--- config.mk ---
export PLATFORM = ihp-sg13g2
export DESIGN_NAME = uart_tx
export DESIGN_NICKNAME = d
export VERILOG_FILES = /design/src/rtl/uart_tx.sv
export SDC_FILE = /design/constraint.sdc
export NUM_CORES = 1
export LEC_CHECK = 0
export BUFFER_PORTS_ARGS = -buffer_cell sg13g2_buf_2
export CORE_MARGIN = 30
export CORE_UTILIZATION = 25
export CTS_BUF_LIST = sg13g2_buf_8
export DETAILED_ROUTE_END_ITERATION = 7
export PLACE_DENSITY = 0.45
export SYNTH_ARGS = -nofsm -noshare
export SYNTH_HDL_FRONTEND = slang
export SYNTH_SLANG_ARGS = --single-unit
--- constraint.sdc ---
create_clock -name clk -period 2 [get_ports clk]
set_input_delay 0.1 -clock clk [delete_from_list [all_inputs] [get_ports clk]]
set_output_delay 0.1 -clock clk [all_outputs]
set_load 0.02 [all_outputs]
--- src/rtl/uart_tx.sv ---
// Serial UART transmitter: start bit, DATA_WIDTH data bits LSB first, optional
// even/odd parity bit, one stop bit. All outputs are registered.
module uart_tx #(
  parameter int unsigned DATA_WIDTH   = 8,
  parameter int unsigned CLKS_PER_BIT = 16
) (
  input  logic                  clk,
  input  logic                  rst,
  input  logic [DATA_WIDTH-1:0] P_DATA,
  input  logic                  Data_Valid,
  input  logic                  PAR_EN,
  input  logic                  PAR_TYP,
  output logic                  TX_OUT,
  output logic                  busy,
  output logic                  tx_done
);

  localparam int unsigned CNT_W = (CLKS_PER_BIT > 1) ? $clog2(CLKS_PER_BIT) : 1;
  localparam int unsigned BIT_W = (DATA_WIDTH > 1) ? $clog2(DATA_WIDTH) : 1;
  localparam logic [CNT_W-1:0] BAUD_LAST = CNT_W'(CLKS_PER_BIT - 1);
  localparam logic [BIT_W-1:0] BIT_LAST  = BIT_W'(DATA_WIDTH - 1);

  typedef enum logic [2:0] {
    IDLE   = 3'd0,
    START  = 3'd1,
    DATA   = 3'd2,
    PARITY = 3'd3,
    STOP   = 3'd4
  } state_e;

  state_e                state_q, state_d;
  logic [CNT_W-1:0]      baud_q, baud_d;
  logic [BIT_W-1:0]      bit_q, bit_d;
  logic [DATA_WIDTH-1:0] data_q, data_d;
  logic                  par_en_q, par_en_d;
  logic                  par_typ_q, par_typ_d;
  logic                  tx_q, tx_d;
  logic                  busy_q, busy_d;
  logic                  done_q, done_d;

  logic baud_end;
  logic par_bit;

  assign baud_end = (baud_q == BAUD_LAST);
  assign par_bit  = (^data_q) ^ par_typ_q;

  // Next-state and next-output logic; tx_d is the line value for the coming cycle.
  always_comb begin
    state_d   = state_q;
    baud_d    = baud_q;
    bit_d     = bit_q;
    data_d    = data_q;
    par_en_d  = par_en_q;
    par_typ_d = par_typ_q;
    tx_d      = tx_q;
    done_d    = 1'b0;

    case (state_q)
      IDLE: begin
        baud_d = '0;
        bit_d  = '0;
        tx_d   = 1'b1;
        if (Data_Valid) begin
          state_d   = START;
          data_d    = P_DATA;
          par_en_d  = PAR_EN;
          par_typ_d = PAR_TYP;
          tx_d      = 1'b0;
        end
      end
      START: begin
        if (baud_end) begin
          baud_d  = '0;
          bit_d   = '0;
          state_d = DATA;
          tx_d    = data_q[0];
        end else begin
          baud_d = baud_q + CNT_W'(1);
        end
      end
      DATA: begin
        if (baud_end) begin
          baud_d = '0;
          if (bit_q == BIT_LAST) begin
            bit_d = '0;
            if (par_en_q) begin
              state_d = PARITY;
              tx_d    = par_bit;
            end else begin
              state_d = STOP;
              tx_d    = 1'b1;
            end
          end else begin
            bit_d = bit_q + BIT_W'(1);
            tx_d  = data_q[bit_d];
          end
        end else begin
          baud_d = baud_q + CNT_W'(1);
        end
      end
      PARITY: begin
        if (baud_end) begin
          baud_d  = '0;
          state_d = STOP;
          tx_d    = 1'b1;
        end else begin
          baud_d = baud_q + CNT_W'(1);
        end
      end
      STOP: begin
        if (baud_end) begin
          baud_d  = '0;
          state_d = IDLE;
          tx_d    = 1'b1;
          done_d  = 1'b1;
        end else begin
          baud_d = baud_q + CNT_W'(1);
        end
      end
      default: begin
        state_d = IDLE;
        baud_d  = '0;
        bit_d   = '0;
        tx_d    = 1'b1;
      end
    endcase

    busy_d = (state_d != IDLE);
  end

  always_ff @(posedge clk) begin
    if (!rst) begin
      state_q   <= IDLE;
      baud_q    <= '0;
      bit_q     <= '0;
      data_q    <= '0;
      par_en_q  <= 1'b0;
      par_typ_q <= 1'b0;
      tx_q      <= 1'b1;
      busy_q    <= 1'b0;
      done_q    <= 1'b0;
    end else begin
      state_q   <= state_d;
      baud_q    <= baud_d;
      bit_q     <= bit_d;
      data_q    <= data_d;
      par_en_q  <= par_en_d;
      par_typ_q <= par_typ_d;
      tx_q      <= tx_d;
      busy_q    <= busy_d;
      done_q    <= done_d;
    end
  end

  assign TX_OUT  = tx_q;
  assign busy    = busy_q;
  assign tx_done = done_q;

endmodule

**Yosys cells after proc, flatten, opt, wreduce, memory -nomap -nowiden**

Index checks and enable logic that the tools add are counted.

- Bits in registers: 23
- Bits of input ports: 13
- Output and inout bits: 3
- Logic and storage cells: 57

- Add/subtract/negate cells: 2
- Magnitude comparators: 1
- Eq/ne operators: 9
- Muxes and demuxes: 22
- Bitwise operators: 4
- Reduce and logical (&&, ||, !) cells: 10

Operator list:

| kind | count |
|---|---|
| $mux 3 | 10 |
| $pmux 3 s5 | 1 |
| $pmux 3 s3 | 1 |
| $mux 1 | 8 |
| $reduce_xor 8->1 | 1 |
| $eq 3x2->1 const B | 2 |
| $eq 3x3->1 const B | 2 |
| $reduce_and 3->1 | 2 |
| $add 4x1->4 const B | 1 |
| $eq 4x4->1 const B | 1 |
| $lt 3x4->1 const B | 1 |
| $ne 2x2->1 const B | 2 |
| $pmux 1 s4 | 1 |
| $reduce_and 2->1 | 2 |
| $reduce_or 4->1 | 1 |
| $add 3x1->3 const B | 1 |
| $bmux 1 s3 | 1 |
| $eq 3x1->1 const B | 1 |
| $logic_not 3->1 | 1 |
| $not 1->1 | 3 |
| $reduce_bool 3->1 | 1 |
| $reduce_or 3->1 | 1 |
| $ne 2x1->1 const B | 1 |
| $reduce_or 2->1 | 1 |
| $xor 1x1->1 | 1 |

**Longest topological paths before layout**

Gate-level depths: netlist (run 1).

- Depth in word-level cells: 6
- Gate-level depth with buffers: 6

**Worst setup path before layout (run 1)**

OpenSTA, ideal clock, no wires.

- Path type: register -> register
- Start: register baud_q[1]
- End: register tx_q (netlist: TX_OUT)
- Library setup time: 0.126 ns
- Data arrival time: 0.870 ns
- Required time: 1.874 ns
- Setup slack: 1.004 ns
- Cell stages (with the launch flop): 7
- Buffers on the path: 1
- Cell sequence: dfrbpq_1 -> nand4_1 -> buf_4 -> nor4_2 -> nor3_2 -> nor4_1 -> nor4_1

- Word-level cells in the longest chain between the ends: 3
- Elaborated cells on any way between the ends: 5

RTL lines:

| what | RTL line | text |
|---|---|---|
| from (decl) | 32 | `logic [CNT_W-1:0] baud_q, baud_d;` |
| from (signal assigned) | 144 | `baud_q <= baud_d;` |
| $eq 4x4->1 (*) | 44 | `assign baud_end = (baud_q == BAUD_LAST);` |
| $ne 2x1->1 (no source line) or $ne 2x2->1 (tied branches) | n/a |  |
| $reduce_and 3->1 (no source line) (*) | n/a |  |
| to (signal assigned) | 149 | `tx_q <= tx_d;` |
| to (decl) | 37 | `logic tx_q, tx_d;` |

Mark *: on every way between the ends. The rest lies on a longest branch, timed or not.
A chain may end at the register's enable or synchronous reset.

**Worst setup path in the final report (run 1)**

- Start: register baud_q[0]
- End: register bit_q[1]

- Word-level cells in the longest chain between the ends: 3
- Elaborated cells on any way between the ends: 4

RTL lines:

| what | RTL line | text |
|---|---|---|
| $eq 4x4->1 (*) | 44 |  |
| $ne 2x2->1 (no source line) | n/a |  |
| $reduce_and 3->1 (no source line) (*) | n/a |  |
| to (signal assigned) | 145 | `bit_q <= bit_d;` |
| to (decl) | 33 | `logic [BIT_W-1:0] bit_q, bit_d;` |

Marks and branches as above.

==> impl_metrics.yaml, run 1 <==
layout:
  layout.core_utilization_pct: 30.27
  antenna_cells: 0
  syn_to_final_growth_pct: 15.83
  post-route-cell-area_sq_um: 2801
  final_layout_size_suffix_gt1_share_pct: 12.83
  num-nets-final: 201
logic_synthesis:
  synth_seq_area_share_pct: 46.59
  synth_common_cells: "23 x sg13g2_dfrbpq_1, 16 x sg13g2_nor2_1, 12 x sg13g2_and2_1, 11 x sg13g2_mux2_1, 10 x sg13g2_o21ai_1"
  cells_taking_the_most_area_after_synthesis: "sg13g2_dfrbpq_1 47%, sg13g2_mux2_1 8.3%, sg13g2_nor2_1 4.8%"
  synth.top_cell.area_share_pct: 46.59
  yosys.cell_count.top_type: "sg13g2_dfrbpq_1"
  postSynthCellCount: 144
  post_synth_instance_area_sq_um: 2419
  synth_area_per_cell_sq_um: 16.80
  synth_cell_types: 29
  ys_dominant_reg_cell: "sg13g2_dfrbpq_1"
  synth-warning-count: 1
  synth_largest_area_cell: "sg13g2_dfrbpq_1"
  yosys_register_bits: 23
clock_network:
  tritoncts: "built"
  ctsLongestPathBuffers: 2
  level_count_of_the_clock_h_tree: 2
  clock_root_cell: "sg13g2_buf_8"
  numCtsBuffers: 5
  cts.clk_slew.worst_paths_ns: 0.03
  cts_resized: 0
  cts.repair_timing.setup_buffer_count: 0
  hold_buffers: 0
  insertion_delay_ns: 0.14
  tritoncts_num_sinks: 23
sta:
  rsz_0062_raised_after_global_routing: "no"
  finalSetupViolations: 0
  layout_min_cycle_time_ns: 1.272
  timing.clock.skew_ns: 0.001257
  maxClockFrequency_ghz: 0.7862
  hold_violations: 0
  fanout_violations: 0
  timing.max_slew.rel_slack_pct: 88.90
  worstMarginPinSlew_ns: 0.2783
  period_share_pct: 63.60
  accumulated_negative_setup_slack_ns: 0
  timing.final.max_slew_violations: 0
pwr:
  pwr-share-clk_pct: 29.1
  p_leak_uw: 0.4122
  p_int_uw: 869.0
  power_frac_seq_pct: 63.4
  power.share.switching_pct: 15.49
  powerDensity_nw_per_um2: 367.2
  combPwrFrac_pct: 7.6
  peakVddDrop_mv: 3.507
  switching_power_uw: 159.4
placed_design:
  io_buffer_count: 15
  detailed_place_hpwl_mm: 3.373
  gp_congestion: 0.4862
  placed_area_sq_um: 2678
global_route:
  overflow: 0
  antenna_found_initial: 0
  grt_max_degree: 9
  grt_use_total_pct: 2.378
  grt_pass1_wl_mm: 6.458
  grt_pass1_vias: 1086
setup_path:
  cp_slowest_stage_delay_ns: 0.27
  r2r_cells: 6
  critPathLaunch: "baud_q[0]"
  crit-reg2reg-capture: "bit_q[1]"
  timing.critical_path.cells: "nand4_1 > buf_1 > o21ai_1 > a21oi_1 > o21ai_1 > a21oi_1"
  worst_ep_required_time_ns: 2.02
  worstPathMaxFanout: 7
  cp_slowest_cell: "sg13g2_nand4_1"
  timing.setup.critical_path_class: "flip-flop to flip-flop"
  worst_setup_path_start_kind: "flip-flop"
  ff2ff_setup_slack_ns: 0.73
  crit_end: "bit_q[1]"
  worstSetupEndpointType: "flip-flop"
  cp.arrival_ns: 1.29
  launch_point_of_the_worst_reg_to_reg_path: "baud_q[0]"
floorplanning:
  floorplan.io_pins: 16
  dieWidth_um: 158.4
  floorplan.die_area_sq_um: 25080
  die_height_um: 158.4
  initial_utilization_pct: 26.14
  fp_rows: 25
  design.core.area_sq_um: 9253
  tapcell.inserted: 0
routing:
  vias_per_cell: 5.273
  dr.max_layer_used: "Metal4"
  wl_metal3_mm: 1.962
  drt_first_pass_iters: 4
  wl_per_cell_um: 21.60
  route.vias.total: 986
  postRouteWirelength_mm: 4.040
  drtIter0Drc: 24
  drc: 0
  routed_length_on_metal4_um: 42
  antenna_left: 0
  metal2Wirelength_mm: 2.035
status:
  outcome: "finished, final reports clean"
worst_hold_path:
  hold_class: "input port to flip-flop"
flow_run:
  cap_viol_max_count: 0
layer usage:
layer / global-route usage, % / vias to the layer above
Metal2: 5.353 / 397
Metal5: 0 / -
Metal1: - / 579
Metal4: 0 / 0
Metal3: 4.264 / 10
stage by stage:
step / cells / worst slack (ns) / hold WS (ns) / total power, uW
after floorplan: 166 / 1.004 / 0.2821 / 715.4
after global placement: 181 / 0.7823 / 0.2990 / 734.7
after detailed placement: 181 / 0.7558 / 0.3089 / 736.4
after CTS: 187 / 0.7409 / 0.1639 / 1045
after global routing: 187 / 0.6247 / 0.1674 / 1069
final: 187 / 0.7281 / 0.1682 / 1029
cells by family (layout without fill, tap and decap cells):
| logic type | count (synthesis) | in the layout | share of synthesized area, % |
|---|---|---|---|
| compound gates | 22 | 22 | 8.774 |
| xor+xnor | 12 | 12 | 7.202 |
| buf+inv | 14 | 35 | 5.251 |
| flops | 23 | 23 | 46.59 |
| mux | 11 | 11 | 8.252 |
| other cells | 1 | 23 | 0.3001 |
| simple gates | 61 | 61 | 23.63 |
final cells by class:
type	instances	area [sq um]
clock inverters	1	5.443
clock buffers	5	117.9
repair buffers	23	194.1
flip-flops and latches	23	1127
tie cells	23	166.9
fillers	624	6452
multi-input cells	106	1158
inverters	6	32.66
layout by cell type, fill, tap and decap left out:
cell             count
sg13g2_a21o_1        1
sg13g2_a21oi_1       8
sg13g2_a221oi_1      1
sg13g2_a22oi_1       2
sg13g2_and2_1       12
sg13g2_and3_1        1
sg13g2_buf_1         8
sg13g2_buf_2        15
sg13g2_buf_8         5
sg13g2_dfrbpq_1     23
sg13g2_inv_1         7
sg13g2_mux2_1       11
sg13g2_nand2_1       7
sg13g2_nand2b_1      4
sg13g2_nand2b_2      1
sg13g2_nand3_1       2
sg13g2_nand4_1       3
sg13g2_nor2_1       16
sg13g2_nor2b_1       1
sg13g2_nor3_1        5
sg13g2_nor3_2        1
sg13g2_nor4_1        5
sg13g2_nor4_2        2
sg13g2_o21ai_1      10
sg13g2_or3_1         1
sg13g2_tiehi        23
sg13g2_xnor2_1       8
sg13g2_xor2_1        4
sequential cells by signal, indices dropped and copies added (netlist names):
register	count
baud_q	4
data_q	8
state_q	3
par_typ_q	1
TX_OUT	1
tx_done	1
par_en_q	1
bit_q	3
busy	1
critical path: cells and delay by family, from the launching register on:
kind	cells	cell delay, ns
compound gates	4	0.45
buf+inv	1	0.20
flops	1	0.23
simple gates	1	0.27
power by group through the flow:
stage / Sequential [uW] / Combinational, uW / Clock [uW]
final: 652 / 77.7 / 299
after global routing: 654 / 87.5 / 328
after CTS: 652 / 78.7 / 314
after detailed placement: 658 / 78.5 / 0
after global placement: 657 / 77.5 / 0
after floorplan: 655 / 60.5 / 0
worst min-delay path by stage:
stage	startpoint	endpoint	cells after the start
after floorplan	baud_q[0]	baud_q[0]	1
after global routing	rst	state_q[1]	3
after global placement	baud_q[0]	baud_q[0]	1
final	rst	state_q[1]	3
after detailed placement	baud_q[0]	baud_q[0]	1
after CTS	rst	state_q[1]	3
Power figures use the tool's default switching activity.
==> inputs of run 2 (changes only) <==
- clock period: 2 -> 1.2 ns (I/O delays scaled with it)
==> run 2 against run 1 <==
Net effect:
- non-clock buffer count up 10
- sequential share of layout area decreased by 1.2 points
- critical path type unchanged
- wire length increased by 6.2%
- cell count up 5.3%
- setup slack got worse by 0.61 ns
==> impl_metrics.yaml, run 2 (synthesized netlist as in run 1, its figures left out) <==
clock_network:
  numCtsBuffers: 5
  insertion_delay_ns: 0.14
  level_count_of_the_clock_h_tree: 2
  hold_buffers: 0
  ctsLongestPathBuffers: 2
  tritoncts: "built"
  cts.clk_slew.worst_paths_ns: 0.03
  tritoncts_num_sinks: 23
  clock_root_cell: "sg13g2_buf_8"
sta:
  final_worst_slack_ns: 0.1156
  hold_violations: 0
  period_share_pct: 90.37
  layout_min_cycle_time_ns: 1.084
  fanout_violations: 0
  timing.max_slew.rel_slack_pct: 91.85
  finalSetupViolations: 0
  maxClockFrequency_ghz: 0.9222
  timing.final.max_slew_violations: 0
  worstMarginPinSlew_ns: 0.2043
  timing.clock.skew_ns: 0.002066
  accumulated_negative_setup_slack_ns: 0
  rsz_0062_raised_after_global_routing: "yes"
layout:
  num-nets-final: 211
  final_layout_size_suffix_gt1_share_pct: 13.20
  antenna_cells: 0
  layout.core_utilization_pct: 31.20
  layout.cells.most_common_list: "23 x sg13g2_dfrbpq_1, 23 x sg13g2_tiehi, 17 x sg13g2_buf_1"
  layout_top_registers: "data_q: 8 flops, baud_q: 4 flops"
  flip_flop_count_of_the_largest_register_all_copies_and_words_added: 8
  registers.top_by_ff_count: "data_q"
  syn_to_final_growth_pct: 19.35
flow_run:
  cap_viol_max_count: 0
setup_path:
  worst_ep_required_time_ns: 1.22
  cp_slowest_cell: "sg13g2_dfrbpq_1"
  cp_slowest_stage_delay_ns: 0.19
  worstSetupEndpointType: "flip-flop"
  launch_point_of_the_worst_reg_to_reg_path: "baud_q[1]"
  timing.critical_path.cells: "nand4_1 > buf_2 > buf_1 > o21ai_1 > a21oi_1 > o21ai_1 > a21oi_1"
  timing.setup.critical_path_class: "flip-flop to flip-flop"
  critPathLaunch: "baud_q[1]"
  cp.arrival_ns: 1.10
  worstPathMaxFanout: 6
  worst_setup_path_start_kind: "flip-flop"
global_route:
  grt_pass1_wl_mm: 6.580
  grt_max_degree: 9
  grt_pass1_vias: 1118
  grt_use_total_pct: 2.427
  antenna_found_initial: 0
  overflow: 0
pwr:
  peakVddDrop_mv: 3.046
  powerDensity_nw_per_um2: 595.4
  total_power_uw: 1719
  p_leak_uw: 0.4055
worst_hold_path:
  hold_class: "input port to flip-flop"
  hp-start: "rst"
floorplanning:
  initial_utilization_pct: 26.14
  floorplan.die_area_sq_um: 25080
  tapcell.inserted: 0
  die_height_um: 158.4
  floorplan.io_pins: 16
  design.core.area_sq_um: 9253
  dieWidth_um: 158.4
  fp_rows: 25
placed_design:
  detailed_place_hpwl_mm: 3.408
  placement.setup.worst_slack_ns: 0.03938
  io_buffer_count: 15
  gp_congestion: 0.4895
routing:
  vias_per_cell: 5.406
  postRouteWirelength_mm: 4.291
  drtIter0Drc: 40
  antenna_left: 0
  wl_per_cell_um: 21.78
  drt_first_pass_iters: 4
  route.vias.total: 1065
  drc: 0
status:
  outcome: "finished, final reports clean"
-- run 2: cell count changes in the layout (fill, tap and decap cells not counted), sizes merged --
| cell | change |
|---|---|
| buf | +10 |
-- run 2: final timing paths --
kind                end  slack, ns  depth (start not counted)
max            bit_q[2]       0.12                          7
max reg2reg    bit_q[2]       0.12                          7
min reg2reg      TX_OUT       0.34                          2
min          state_q[2]       0.12                          2
-- run 2: routing by layer --
metal / routed length, um / vias up / GRT usage, %
Metal4: 29 / 0 / 0
Metal5: 0 / - / 0
Metal3: 2037 / 8 / 4.321
Metal1: - / 595 / -
Metal2: 2224 / 462 / 5.501
-- run 2: per-stage QoR --
| stage | instances | area (sq um) | hold slack, ns |
|---|---|---|---|
| floorplan | 166 | 2578 | 0.2505 |
| global placement | 187 | 2722 | 0.2736 |
| detailed placement | 187 | 2722 | 0.2715 |
| CTS | 193 | 2845 | 0.1131 |
| global route | 197 | 2887 | 0.1269 |
| finish | 197 | 2887 | 0.1158 |
-- run 2: worst max-delay path, delay by kind of cell, from the launching register on --
kind            cells  cell delay [ns]
compound gates      4             0.35
buf+inv             2             0.25
flops               1             0.19
simple gates        1             0.17
-- run 2: cell type report --
cell class                 instances  area (sq um)
fill                             633          6367
multi-input combinational        106          1168
sequential                        23          1127
timing repair buffer              33         268.5
tie                               23         166.9
clock buffer                       5         117.9
inverter                           6         32.66
clock inverter                     1         5.443
-- run 2: repair_timing --
item                       CTS  global route
setup endpoints to repair    0             5
gates resized for setup      0             2
setup buffers                0             4
-- run 2: where the power goes --
group / switching (uW) / internal (uW)
sequential: 16.2 / 1070
combinational: 63.8 / 71.8
clock: 188 / 309
total: 268 / 1450
